### config.mk
export PLATFORM = asap7
export DESIGN_NAME = dcm_lock_sequencer_flat
export DESIGN_NICKNAME = d
export VERILOG_FILES = /design/src/rtl/dcm_mgr_pkg.sv /design/src/rtl/dcm_lock_sequencer_if.sv /design/src/rtl/sync_2ff.sv /design/src/rtl/dcm_lock_sequencer.sv /design/src/flat_wrapper.sv
export SDC_FILE = /design/constraint.sdc
export NUM_CORES = 1
export LEC_CHECK = 0
export BUFFER_PORTS_ARGS = -buffer_cell BUFx4_ASAP7_75t_R
export CAP_MARGIN = 20
export CORE_UTILIZATION = 30
export CORNER = TC
export CTS_CLUSTER_DIAMETER = 20
export CTS_CLUSTER_SIZE = 8
export DETAILED_ROUTE_END_ITERATION = 7
export PLACE_DENSITY = 0.54
export REMOVE_ABC_BUFFERS = 1
export SLEW_MARGIN = 20
export SYNTH_ARGS = -nofsm -noshare
export SYNTH_HDL_FRONTEND = slang
export SYNTH_SLANG_ARGS = --single-unit
export TNS_END_PERCENT = 5
### constraint.sdc
# times in ps, capacitances in fF
create_clock -name clk_i -period 310 [get_ports clk_i]
set_input_delay 15.5 -clock clk_i [delete_from_list [all_inputs] [get_ports clk_i]]
set_output_delay 15.5 -clock clk_i [all_outputs]
set_load 5 [all_outputs]
### src/rtl/dcm_mgr_pkg.sv
// Shared types and constants for the DCM reset/lock sequencer.
// State encoding, retry counter width and the DCM minimum reset-pulse length live here.
package dcm_mgr_pkg;

    typedef enum logic [2:0] {
        S_DCMRST = 3'd0,
        S_WAIT   = 3'd1,
        S_STABLE = 3'd2,
        S_RUN    = 3'd3,
        S_FAIL   = 3'd4
    } state_e;

    localparam int RETRY_W            = 3;
    localparam int DCM_MIN_RST_CYCLES = 3;

    function automatic int max_int(input int a, input int b);
        return (a > b) ? a : b;
    endfunction

    // The failed-attempt count sticks at all-ones rather than wrapping back to zero.
    function automatic logic [RETRY_W-1:0] sat_inc(input logic [RETRY_W-1:0] v);
        return (v == '1) ? v : v + RETRY_W'(1);
    endfunction

endpackage

### src/rtl/dcm_lock_sequencer_if.sv
// Signals between the lock sequencer and the DCM / downstream reset tree.
// master = the sequencer, slave = the DCM and the logic it resets.
interface dcm_lock_sequencer_if;
    import dcm_mgr_pkg::*;

    logic               locked;
    logic               clkfx_stop;
    logic               dcm_rst;
    logic               sys_rst;
    logic               ready;
    logic               fail;
    logic [RETRY_W-1:0] retries;

    modport master (
        input  locked,
        input  clkfx_stop,
        output dcm_rst,
        output sys_rst,
        output ready,
        output fail,
        output retries
    );

    modport slave (
        output locked,
        output clkfx_stop,
        input  dcm_rst,
        input  sys_rst,
        input  ready,
        input  fail,
        input  retries
    );

endinterface

### src/rtl/sync_2ff.sv
// Two-flop synchronizer for a single asynchronous level into the clk_i domain.
// Resets to 0 so an unknown LOCKED never looks like a lock.
module sync_2ff (
    input  logic clk_i,
    input  logic rst_i,
    input  logic d_i,
    output logic q_o
);

    logic meta_q;
    logic sync_q;

    // NOTE: non-blocking assignments make both flops sample the old values, so the
    // chain really is two stages deep; blocking here would collapse it to one flop.
    always_ff @(posedge clk_i) begin
        if (rst_i) begin
            meta_q <= 1'b0;
            sync_q <= 1'b0;
        end else begin
            meta_q <= d_i;
            sync_q <= meta_q;
        end
    end

    assign q_o = sync_q;

endmodule

### src/rtl/dcm_lock_sequencer.sv
// Reset/lock sequencer for a DCM: pulses DCM_RST, waits for a stable lock, releases SYS_RST.
// Define STATUS_MON_EN to also treat CLKFX_STOP as lock loss in S_STABLE and S_RUN.
module dcm_lock_sequencer
    import dcm_mgr_pkg::*;
#(
    parameter int RST_PULSE     = 4,
    parameter int LOCK_TIMEOUT  = 100000,
    parameter int STABLE_CYCLES = 1024,
    parameter int MAX_RETRIES   = 7
) (
    input  logic                 clk_i,
    input  logic                 rst_i,
    dcm_lock_sequencer_if.master dcm_if
);

    localparam int CNT_MAX = max_int(LOCK_TIMEOUT, STABLE_CYCLES);
    localparam int CNT_W   = $clog2(CNT_MAX + 1);

    localparam logic [CNT_W-1:0]   RST_LAST     = CNT_W'(RST_PULSE - 1);
    localparam logic [CNT_W-1:0]   TIMEOUT_LAST = CNT_W'(LOCK_TIMEOUT - 1);
    localparam logic [CNT_W-1:0]   STABLE_LAST  = CNT_W'(STABLE_CYCLES - 1);
    localparam logic [RETRY_W-1:0] RETRY_LIMIT  = RETRY_W'(MAX_RETRIES);

    if (RST_PULSE < DCM_MIN_RST_CYCLES) begin : g_bad_rst_pulse
        $error("RST_PULSE must be at least %0d cycles", DCM_MIN_RST_CYCLES);
    end
    if (RST_PULSE > CNT_MAX) begin : g_bad_rst_range
        $error("RST_PULSE must not exceed max(LOCK_TIMEOUT, STABLE_CYCLES)");
    end
    if (LOCK_TIMEOUT < 1 || STABLE_CYCLES < 1) begin : g_bad_counts
        $error("LOCK_TIMEOUT and STABLE_CYCLES must be at least 1");
    end
    if (MAX_RETRIES < 0 || MAX_RETRIES > (2**RETRY_W) - 1) begin : g_bad_retries
        $error("MAX_RETRIES must be in 0..%0d", (2**RETRY_W) - 1);
    end

    logic lk_s;
    logic lock_lost;

    sync_2ff u_sync_lk (
        .clk_i (clk_i),
        .rst_i (rst_i),
        .d_i   (dcm_if.locked),
        .q_o   (lk_s)
    );

`ifdef STATUS_MON_EN
    logic fs_s;

    sync_2ff u_sync_fs (
        .clk_i (clk_i),
        .rst_i (rst_i),
        .d_i   (dcm_if.clkfx_stop),
        .q_o   (fs_s)
    );

    // A stopped CLKFX means the synthesized clock is gone even if LOCKED still reads 1.
    assign lock_lost = !lk_s || fs_s;
`else
    assign lock_lost = !lk_s;
`endif

    state_e             state_q, state_d;
    logic [CNT_W-1:0]   cnt_q, cnt_d;
    logic [RETRY_W-1:0] retries_q, retries_d;
    logic               retry;
    logic               dcm_rst_q, dcm_rst_d;
    logic               sys_rst_q, sys_rst_d;
    logic               ready_q, ready_d;
    logic               fail_q, fail_d;

    // NOTE: every signal gets a default before the case, so no path leaves one
    // unassigned and no latch is inferred.
    always_comb begin
        state_d   = state_q;
        cnt_d     = cnt_q;
        retries_d = retries_q;
        retry     = 1'b0;

        case (state_q)
            S_DCMRST: begin
                if (cnt_q == RST_LAST) state_d = S_WAIT;
                else                   cnt_d   = cnt_q + CNT_W'(1);
            end
            S_WAIT: begin
                // Lock is checked first so a lock arriving on the timeout cycle wins.
                if (lk_s)                      state_d = S_STABLE;
                else if (cnt_q == TIMEOUT_LAST) retry  = 1'b1;
                else                           cnt_d   = cnt_q + CNT_W'(1);
            end
            S_STABLE: begin
                if (lock_lost)                 retry   = 1'b1;
                else if (cnt_q == STABLE_LAST) state_d = S_RUN;
                else                           cnt_d   = cnt_q + CNT_W'(1);
            end
            S_RUN: begin
                if (lock_lost) retry = 1'b1;
            end
            S_FAIL: begin
                state_d = S_FAIL;
            end
            default: begin
                state_d = S_DCMRST;
            end
        endcase

        if (retry) begin
            retries_d = sat_inc(retries_q);
            state_d   = (MAX_RETRIES != 0 && retries_d == RETRY_LIMIT) ? S_FAIL : S_DCMRST;
        end

        if (state_d != state_q) cnt_d = '0;

        // Outputs decode the next state so they flip on the same edge as the transition.
        dcm_rst_d = (state_d == S_DCMRST) || (state_d == S_FAIL);
        sys_rst_d = (state_d != S_RUN);
        ready_d   = (state_d == S_RUN);
        fail_d    = (state_d == S_FAIL);
    end

    always_ff @(posedge clk_i) begin
        if (rst_i) begin
            state_q   <= S_DCMRST;
            cnt_q     <= '0;
            retries_q <= '0;
            dcm_rst_q <= 1'b1;
            sys_rst_q <= 1'b1;
            ready_q   <= 1'b0;
            fail_q    <= 1'b0;
        end else begin
            state_q   <= state_d;
            cnt_q     <= cnt_d;
            retries_q <= retries_d;
            dcm_rst_q <= dcm_rst_d;
            sys_rst_q <= sys_rst_d;
            ready_q   <= ready_d;
            fail_q    <= fail_d;
        end
    end

    assign dcm_if.dcm_rst = dcm_rst_q;
    assign dcm_if.sys_rst = sys_rst_q;
    assign dcm_if.ready   = ready_q;
    assign dcm_if.fail    = fail_q;
    assign dcm_if.retries = retries_q;

endmodule

### src/flat_wrapper.sv
// flat-port wrapper written by rule: the top's interface ports become plain ports
module dcm_lock_sequencer_flat import dcm_mgr_pkg::*;
#(
    parameter int RST_PULSE     = 4,
    parameter int LOCK_TIMEOUT  = 100000,
    parameter int STABLE_CYCLES = 1024,
    parameter int MAX_RETRIES   = 7
)
  (clk_i, rst_i, dcm_if_locked, dcm_if_clkfx_stop, dcm_if_dcm_rst, dcm_if_sys_rst, dcm_if_ready, dcm_if_fail, dcm_if_retries);
  dcm_lock_sequencer_if dcm_if_i ();
  input  logic clk_i;
  input  logic rst_i;
  input wire logic [$bits(dcm_if_i.locked)-1:0] dcm_if_locked;
  input wire logic [$bits(dcm_if_i.clkfx_stop)-1:0] dcm_if_clkfx_stop;
  output wire logic [$bits(dcm_if_i.dcm_rst)-1:0] dcm_if_dcm_rst;
  output wire logic [$bits(dcm_if_i.sys_rst)-1:0] dcm_if_sys_rst;
  output wire logic [$bits(dcm_if_i.ready)-1:0] dcm_if_ready;
  output wire logic [$bits(dcm_if_i.fail)-1:0] dcm_if_fail;
  output wire logic [$bits(dcm_if_i.retries)-1:0] dcm_if_retries;
  assign dcm_if_i.locked = dcm_if_locked;
  assign dcm_if_i.clkfx_stop = dcm_if_clkfx_stop;
  assign dcm_if_dcm_rst = dcm_if_i.dcm_rst;
  assign dcm_if_sys_rst = dcm_if_i.sys_rst;
  assign dcm_if_ready = dcm_if_i.ready;
  assign dcm_if_fail = dcm_if_i.fail;
  assign dcm_if_retries = dcm_if_i.retries;
  dcm_lock_sequencer #(.RST_PULSE(RST_PULSE), .LOCK_TIMEOUT(LOCK_TIMEOUT), .STABLE_CYCLES(STABLE_CYCLES), .MAX_RETRIES(MAX_RETRIES)) u_core (.clk_i(clk_i), .rst_i(rst_i), .dcm_if(dcm_if_i));
endmodule
==> results of run 1 <==
==> layout make-up <==
class	count	area (um^2)
fillers	343	43.9
multi-input cells	111	12.7
flip-flops and latches	28	8.16
repair buffers	45	4.24
well taps	62	1.81
inverters	16	0.729
clock buffers	3	0.219
clock inverters	1	0.0729
==> flip-flops by register name, indices dropped and copies added (netlist names) <==
name                     flops
u_core.dcm_if.retries        3
u_core.u_sync_lk.q_o         1
u_core.state_q               3
u_core.dcm_if.sys_rst        1
u_core.u_sync_lk.meta_q      1
u_core.dcm_if.ready          1
u_core.cnt_q                17
u_core.dcm_if.dcm_rst        1
==> power by group through the flow <==
stage          clock network (mW)  logic, mW  registers, mW
2_1_floorplan                   0     0.0443          0.129
3_3_place_gp                    0     0.0708          0.124
3_5_place_dp                    0     0.0706          0.124
4_1_cts                    0.0466     0.0763          0.119
5_1_grt                    0.0501     0.0798          0.120
6_report                   0.0448     0.0766          0.119
==> worst min-delay path, cell delays in order <==
cell and delay (ps):
BUFx2 13, BUFx4 24, OR4x1 17, INVx1 8
==> cells in the mapped netlist, types with 3 or more instances <==
master / instances / area (um^2)
BUFx2: 5 / 0.365
AND2x2: 4 / 0.350
OAI21x1: 4 / 0.467
DFFHQNx1: 28 / 8.16
NAND2x1: 5 / 0.437
AND3x1: 6 / 0.525
NOR2x1: 14 / 1.22
XNOR2x2: 14 / 2.25
AND4x1: 4 / 0.408
OR5x1: 7 / 0.816
OR3x1: 10 / 0.875
INVx1: 15 / 0.656
OR4x1: 10 / 1.02
AO21x1: 3 / 0.262
NOR2x2: 10 / 1.46
==> path summary, 6_finish.rpt <==
path	slack, ps	to	startpoint
worst max-delay path	-1	u_core.cnt_q[15]	u_core.cnt_q[4]
worst min-delay path	3	u_core.state_q[0]	rst_i
worst max register to register	-1	u_core.cnt_q[15]	u_core.cnt_q[4]
worst min register to register	49	u_core.u_sync_lk.q_o	u_core.u_sync_lk.meta_q
==> per-layer routing <==
metal / vias up / track usage, %
M5: 0 / 1.06
M1: 660 / -
M3: 63 / 8.62
M7: - / 0
M4: 10 / 1.16
M2: 830 / 10.3
M6: 0 / 0
==> kinds of logic after synthesis <==
logic type	after synthesis	share of synthesized area (%)
buffers and inverters	24	7.07
and+or+nand+nor	80	37.3
DFF	28	36.7
AOI/OAI and AO/OA	16	8.84
xor gates and xnor gates	14	10.1
==> per-stage QoR <==
step	hold slack (ps)	setup WS, ps	setup TNS [ps]	util, %	cell area [um^2]
after floorplan	10.2	-96.2	-1599	-	21.4
after global placement	41.0	-3.42	-18.3	37.4	26.9
after detailed placement	41.3	-1.64	-3.45	37.4	26.9
after CTS	1.61	0.537	0	38.6	27.7
after global routing	2.28	-12.7	-117	38.9	28.0
final	2.59	-1.08	-1.08	38.9	28.0
==> what timing repair did <==
action / 4_1_cts / 5_1_grt
setup endpoints to repair: 15 / 19
pin swaps: 9 / 8
hold buffers: 4 / 0
setup buffers: 1 / 0
gates cloned: 1 / 1
resized for setup: 5 / 3
hold endpoints to repair: 8 / 0
==> summary.txt, run 1 <==
Logic synthesis
  – Synth Instances: 162
  – Cell area after synthesis: 22.3 um^2
  – Seq/Total Area, Yosys: 36.7%
  – #FFs+latches synth: 28
  – Yosys cell types: 30
  – Post-Syn Area per Cell: 0.137 um^2
  – Top_reg_cell synth: DFFHQNx1
  – YS warnings: 1
  – Post-synth ARST share: 0%

Routing
  – Detail Route Antenna Nets: 0
  – Routed wire length: 389 um
  – # DRC: 0
  – Drt wl/cell: 1.46 um
  – WL M4: 25 um
  – Vias per cell: 5.88
  – Routed length on M2: 167 um
  – DRT iter0 DRCs: 29
  – M3 wire len: 190 um
  – Top sig layer: M5
  – First-pass DRT Iterations: 4
  – Vias: 1,563

Placement
  – Routability cong.: 0.533
  – DP Cell Count: 255
  – Number of I/O port buffers: 9
  – DP HPWL: 280 um

Timing
  – Final hold viol count: 0
  – Final Setup Violations: 1
  – Relative slew slack: 77.3%
  – Layout Skew: 5.14 ps
  – Crit path time final: 311 ps
  – Setup WS post-layout: -1.08 ps
  – Crit share post-route: 100%
  – RSZ-0062 raised after global routing: true
  – Slew Viols, Final: 0
  – Slew at the pin closest to its max-slew limit: 72.8 ps
  – Highest Clock Rate: 3210 MHz

CTS
  – Register clock-pin slew on the reported worst setup and hold paths: 48 ps
  – CTS Buffer Depth: 2
  – TritonCTS clock tree: done
  – Clk Latency, worst-skew pair: 54 ps
  – Clock Sink Count: 28
  – CTS root buf: BUFx2
  – Clock buffer count from CTS: 3
  – H-tree levels: 1

Run
  – Max-Cap Viols: 0

Final layout
  – Nets: 209
  – Post-route insts no fill: 266
  – Ant. Diodes: 0
  – Layout area overhead: 25.7%
  – Share of cells above drive strength 1: 46.1%
  – Leading cell types in the layout, fill and taps excluded: 28 x BUFx3, 28 x DFFHQNx1, 14 x INVx1, 14 x XNOR2x2, 13 x NOR2x1

Setup path
  – Slowest cell on crit path: DFFHQNx1
  – CP peak stage delay: 63 ps
  – Crit path cell chain: OR5x1 > OR5x1 > OA33x2 > AOI211x1 > OAI21x1 > BUFx6f > NOR2x1
  – Reg2Reg Depth: 7
  – CP Max Fanout: 5
  – Crit path required time: 351 ps
  – Setup CP Type: flip-flop to flip-flop
  – WP buf/inv: 1
  – Crit path arrival time: 353 ps
  – Cell family with most CP delay: simple AND/OR/NAND/NOR gates
  – CP Depth: 7
  – CP Launch Type: flip-flop
  – CP most frequent cell: OR5x1
  – Crit. End Element: flip-flop

Global route
  – Pin count of the biggest net entering global routing: 17
  – Number of global-route vias before repair: 1,442
  – Global-route wire length before repair: 633 um
  – GR Overflow Total: 0
  – GR Util All Layers: 4.37%

Power
  – Net switching share of the total power: 31.8%
  – Sequential power share: 49.5%
  – Worst vdd ir: 2.05 mV
  – Pwr Density: 8590 mW/mm^2
  – Gate power share: 31.8%
  – Int Pwr: 0.164 mW
  – Leak: 29.0 nW
  – P_sw: 0.0764 mW
  – Clk pwr share: 18.6%
  – Total Power: 0.240 mW

Status
  – Failing checks: setup timing
  – Outcome: complete, but fails checks

Floorplan
  – Core ar.: 71.9 um^2
  – Die area: 113 um^2
  – Starting density of the core: 31.0%
  – Die Wd: 10.6 um
  – Std-Cell Rows: 31
  – Ports: 11
  – Die height: 10.6 um

Min path
  – Worst hold-check path type: input pin to flip-flop
  – Hold depth: 4
(Power assumes the default switching activity.)
==> run 2, diff against run 1 <==
--- a/config.mk
+++ b/config.mk
@@ -5,14 +5,13 @@
 export SDC_FILE = /design/constraint.sdc
 export NUM_CORES = 1
 export LEC_CHECK = 0
-export BUFFER_PORTS_ARGS = -buffer_cell BUFx4_ASAP7_75t_R
+export BUFFER_PORTS_ARGS = -buffer_cell BUFx2_ASAP7_75t_R
 export CAP_MARGIN = 20
-export CORE_UTILIZATION = 30
+export CORE_UTILIZATION = 32
 export CORNER = TC
-export CTS_CLUSTER_DIAMETER = 20
 export CTS_CLUSTER_SIZE = 8
 export DETAILED_ROUTE_END_ITERATION = 7
-export PLACE_DENSITY = 0.54
+export PLACE_DENSITY = 0.56
 export REMOVE_ABC_BUFFERS = 1
 export SLEW_MARGIN = 20
 export SYNTH_ARGS = -nofsm -noshare
==> run 2 against run 1 <==
Net effect:
- the run still ends with setup timing unresolved
- cell area shrank 2.7%
- critical path depth unchanged
- register-to-register slack got worse by 3 ps
- global-route usage grew 0.32 points
- critical path type unchanged
- critical endpoint is now u_core.cnt_q[6]
==> summary.txt, run 2 (synthesis results as in run 1) <==
Setup path
  – Cell family with most CP delay: simple AND/OR/NAND/NOR gates
  – Crit. End Element: flip-flop
  – Reg2Reg Depth: 7
  – CP most frequent cell: OR5x1
  – CP peak stage delay: 63 ps
  – Crit path required time: 352 ps
  – CP Launch Type: flip-flop
  – Crit path cell chain: OR5x1 > OR5x1 > OA33x2 > AOI211x1 > OAI21x1 > BUFx6f > NOR2x2
  – RR Startpoint: u_core.cnt_q[4]
  – Crit path arrival time: 357 ps
  – R2R Setup Slk: -4 ps
  – FF-to-FF End: u_core.cnt_q[6]
  – CP Max Fanout: 5
  – WP buf/inv: 1
  – Setup CP Type: flip-flop to flip-flop
  – Slowest cell on crit path: DFFHQNx1

CTS
  – Register clock-pin slew on the reported worst setup and hold paths: 48 ps
  – TritonCTS clock tree: done
  – Clock buffer count from CTS: 3
  – CTS root buf: BUFx2
  – Clk Latency, worst-skew pair: 53 ps
  – Clock Sink Count: 28
  – H-tree levels: 1
  – CTS Buffer Depth: 2

Placement
  – Number of I/O port buffers: 9
  – DP HPWL: 304 um
  – Setup WS pre-CTS: -6.86 ps
  – Post-DP Area: 26.1 um^2
  – Routability cong.: 0.531

Timing
  – Slew at the pin closest to its max-slew limit: 70.0 ps
  – Slew Viols, Final: 0
  – Layout Skew: 5.56 ps
  – RSZ-0062 raised after global routing: true
  – Final Setup Violations: 15
  – Total negative slack: -39.2 ps
  – Relative slew slack: 78.1%
  – Crit share post-route: 101%
  – Setup WS post-layout: -4.26 ps
  – Crit path time final: 314 ps
  – Final hold viol count: 0
  – Highest Clock Rate: 3180 MHz

Power
  – Leak: 27.0 nW
  – Pwr Density: 8910 mW/mm^2
  – Worst vdd ir: 1.86 mV

Floorplan
  – Core ar.: 66.9 um^2
  – Die area: 107 um^2
  – Starting density of the core: 33.3%
  – Die height: 10.3 um
  – Die Wd: 10.3 um
  – Std-Cell Rows: 30
  – Ports: 11

Min path
  – Hold endpoint: u_core.u_sync_lk.meta_q
  – Worst hold-check path type: input pin to flip-flop
  – Hold_sp: dcm_if_locked
  – Hold depth: 4

Final layout
  – Commonest non-fill, non-tap cell in the layout: DFFHQNx1
  – Ant. Diodes: 0
  – Biggest register: u_core.cnt_q
  – Share of cells above drive strength 1: 44.5%
  – Nets: 205
  – Final core area utilization: 40.7%
  – Max reg flops: 17
  – Design Area, Final: 27.2 um^2
  – Layout area overhead: 22.3%
  – Leading cell types in the layout, fill and taps excluded: 28 x DFFHQNx1, 24 x BUFx3, 17 x BUFx2

Routing
  – Drt wl/cell: 1.58 um
  – Routed length on M2: 174 um
  – M3 wire len: 204 um
  – Vias per cell: 6.15
  – WL M4: 27 um
  – Vias: 1,598
  – # DRC: 0
  – Routed wire length: 410 um
  – DRT iter0 DRCs: 37
  – First-pass DRT Iterations: 3
  – Detail Route Antenna Nets: 0
  – Top sig layer: M5

Global route
  – Pin count of the biggest net entering global routing: 16
  – GR Overflow Total: 0
  – Global-route wire length before repair: 669 um
  – GR Util All Layers: 4.69%
  – Number of global-route vias before repair: 1,520

Status
  – Failing checks: setup timing
  – Outcome: complete, but fails checks

Run
  – Max-Cap Viols: 0
run 2: worst register-to-register path, delay by kind of cell, from the launching register on:
| kind | cells | stage delay (ps) |
|---|---|---|
| simple gates | 3 | 118 |
| buf+inv | 1 | 34 |
| compound gates | 3 | 88 |
| flops | 1 | 63 |
run 2: worst max-delay path by stage:
stage	from	to	slack [ps]	depth (start not counted)
floorplan	u_core.cnt_q[0]	u_core.cnt_q[0]	-96	6
finish	u_core.cnt_q[4]	u_core.cnt_q[6]	-4	7
global placement	u_core.cnt_q[4]	u_core.cnt_q[16]	-3	6
CTS	u_core.cnt_q[0]	u_core.cnt_q[15]	-3	6
detailed placement	u_core.cnt_q[4]	u_core.cnt_q[16]	-7	6
global route	u_core.cnt_q[4]	u_core.cnt_q[1]	-12	7
run 2: per-layer routing:
layer / vias to the layer above / track usage (%)
M1: 652 / -
M2: 873 / 10.7
M3: 68 / 9.72
M4: 5 / 1.61
M5: 0 / 0.545
M6: 0 / 0
M7: - / 0
run 2: layout make-up:
class                           count  area [um^2]
Timing Repair Buffer               41         3.56
Sequential cell                    28         8.16
Inverter                           16        0.729
Clock buffer                        4        0.335
Tap cell                           60         1.75
Multi-Input combinational cell    111         12.7
Fill cell                         338         39.7
run 2: report_power, final:
| part | leakage, nW | internal (mW) | switching (mW) |
|---|---|---|---|
| Sequential | 6.14 | 0.116 | 0.00332 |
| Clock | 0.341 | 0.0159 | 0.0326 |
| Combinational | 20.6 | 0.0347 | 0.0398 |
run 2: stage by stage:
stage / total power [mW] / instances / hold WS (ps)
global route: 0.250 / 260 / 3.11
CTS: 0.244 / 259 / 4.29
detailed placement: 0.194 / 248 / 38.4
floorplan: 0.174 / 154 / 10.2
global placement: 0.192 / 248 / 38.3
finish: 0.243 / 260 / 5.73
run 2: timing repair:
action | in CTS | in global routing
setup endpoints to repair | 18 | 19
endpoints found under the hold margin | 8 | 0
gates resized for setup | 5 | 1
setup buffers | 1 | 0
hold buffers | 5 | 0
cloned | 1 | 1
pin swaps | 12 | 7
==> run 3, diff against run 2 <==
--- a/config.mk
+++ b/config.mk
@@ -13,6 +13,7 @@
 export DETAILED_ROUTE_END_ITERATION = 7
 export PLACE_DENSITY = 0.56
 export REMOVE_ABC_BUFFERS = 1
+export SETUP_SLACK_MARGIN = 30.0
 export SLEW_MARGIN = 20
 export SYNTH_ARGS = -nofsm -noshare
 export SYNTH_HDL_FRONTEND = slang
==> run 3 against run 2 <==
Net effect:
- the run still ends with setup timing unresolved
- die area is the same
- register-to-register slack barely moved
- global-route usage barely moved
- clock skew rose by 0.19 ps
- cell area unchanged
- sequential share of layout area did not move
- routed wire length up 1.7%
- utilization did not move
- clock-buffer cell count is the same
- worst hold slack worse by 0.48 ps
- flip-flop and latch count did not move
- total power increased by 0.21%
==> summary.txt, run 3 (synthesis results as in run 1) <==
Status
  – Outcome: complete, but fails checks
  – Failing checks: setup timing

Placement
  – DP HPWL: 304 um
  – Number of I/O port buffers: 9
  – DP Cell Count: 248
  – Setup WS pre-CTS: -6.86 ps
  – Routability cong.: 0.531

Final layout
  – Share of cells above drive strength 1: 44.5%
  – Post-route insts no fill: 260
  – Commonest non-fill, non-tap cell in the layout: DFFHQNx1
  – Leading cell types in the layout, fill and taps excluded: 28 x DFFHQNx1, 24 x BUFx3, 17 x BUFx2
  – Final core area utilization: 40.7%
  – Biggest register: u_core.cnt_q
  – Nets: 205
  – Max reg flops: 17
  – Layout area overhead: 22.3%
  – Ant. Diodes: 0

Floorplan
  – Die Wd: 10.3 um
  – Starting density of the core: 33.3%
  – Core ar.: 66.9 um^2
  – Die height: 10.3 um
  – Die area: 107 um^2
  – Ports: 11
  – Std-Cell Rows: 30

Setup path
  – CP Launch Type: flip-flop
  – CP most frequent cell: OR5x1
  – Setup CP Type: flip-flop to flip-flop
  – Reg2Reg Depth: 7
  – Slowest cell on crit path: DFFHQNx1
  – CP Depth: 7
  – Crit path cell chain: OR5x1 > OR5x1 > OA33x2 > AOI211x1 > OAI21x1 > BUFx6f > NOR2x2
  – WP buf/inv: 1
  – Crit. End Element: flip-flop
  – CP Max Fanout: 5
  – Crit path arrival time: 357 ps
  – Crit path required time: 352 ps
  – CP peak stage delay: 63 ps
  – Cell family with most CP delay: simple AND/OR/NAND/NOR gates

Min path
  – Worst hold-check path type: input pin to flip-flop
  – Hold depth: 4

Timing
  – Slew Viols, Final: 0
  – Total negative slack: -54.0 ps
  – Crit path time final: 315 ps
  – Highest Clock Rate: 3170 MHz
  – Final hold viol count: 0
  – Setup WS post-layout: -5.10 ps
  – Layout Skew: 5.75 ps
  – RSZ-0062 raised after global routing: true
  – Relative slew slack: 78.1%
  – Slew at the pin closest to its max-slew limit: 70.2 ps
  – Final Setup Violations: 15
  – Crit share post-route: 102%

Routing
  – # DRC: 0
  – Routed wire length: 417 um
  – Vias per cell: 6.17
  – First-pass DRT Iterations: 3
  – Detail Route Antenna Nets: 0
  – Drt wl/cell: 1.60 um
  – Vias: 1,604
  – DRT iter0 DRCs: 46

CTS
  – Clk Latency, worst-skew pair: 53 ps
  – H-tree levels: 1
  – TritonCTS clock tree: done
  – CTS Buffer Depth: 2
  – Register clock-pin slew on the reported worst setup and hold paths: 49 ps
  – Clock buffer count from CTS: 3
  – Clock Sink Count: 28
  – CTS root buf: BUFx2

Power
  – Leak: 27.0 nW
  – Pwr Density: 8930 mW/mm^2
  – Worst vdd ir: 1.87 mV
  – Total Power: 0.243 mW

Global route
  – Global-route wire length before repair: 668 um
  – Number of global-route vias before repair: 1,521
  – GR Overflow Total: 0
  – GR Util All Layers: 4.68%
  – Pin count of the biggest net entering global routing: 16

Run
  – Max-Cap Viols: 0
-- run 3: cell counts in the layout (fill, tap and decap cells not counted) --
No cell type changed its count.
-- run 3: final cells by class --
type	count	area (um^2)
multi-input cells	111	12.7
fillers	338	39.7
clock buffers	4	0.335
flip-flops and latches	28	8.16
repair buffers	41	3.56
inverters	16	0.729
well taps	60	1.75
-- run 3: report_power, final --
part	total [mW]	internal [mW]	switching, mW
combinational	0.0748	0.0347	0.0400
clock	0.0487	0.0159	0.0328
sequential	0.120	0.116	0.00334
total	0.243	0.167	0.0762
-- run 3: worst min-delay path: stages --
cell	delay, ps
BUFx2	15
BUFx2	17
BUFx2	17
AND2x2	17
-- run 3: metrics by stage --
stage / area [um^2] / hold WS, ps
finish: 27.2 / 5.24
global route: 27.2 / 3.11
CTS: 27.1 / 4.29
detailed placement: 26.1 / 38.4
global placement: 26.1 / 38.3
floorplan: 21.4 / 10.2
-- run 3: repair_timing --
action,CTS,global route
cloned,1,1
pin swaps,22,7
setup endpoints to repair,23,24
endpoints found under the hold margin,8,0
hold buffers,5,0
setup buffers,1,0
gates resized for setup,6,0
-- run 3: metal layers --
| metal | GRT usage (%) | share of wire (%) | wire [um] |
|---|---|---|---|
| M6 | 0 | 0 | 0 |
| M2 | 10.7 | 42 | 176 |
| M5 | 0.545 | 0.72 | 3 |
| M7 | 0 | 0 | 0 |
| M3 | 9.72 | 50 | 208 |
| M4 | 1.61 | 6.7 | 28 |
-- run 3: worst paths after layout --
| path | startpoint | endpoint | slack [ps] |
|---|---|---|---|
| worst min register to register | u_core.u_sync_lk.meta_q | u_core.u_sync_lk.q_o | 49 |
| worst max register to register | u_core.cnt_q[4] | u_core.cnt_q[8] | -5 |
| worst max-delay path | u_core.cnt_q[4] | u_core.cnt_q[8] | -5 |
| worst min-delay path | dcm_if_locked | u_core.u_sync_lk.meta_q | 5 |
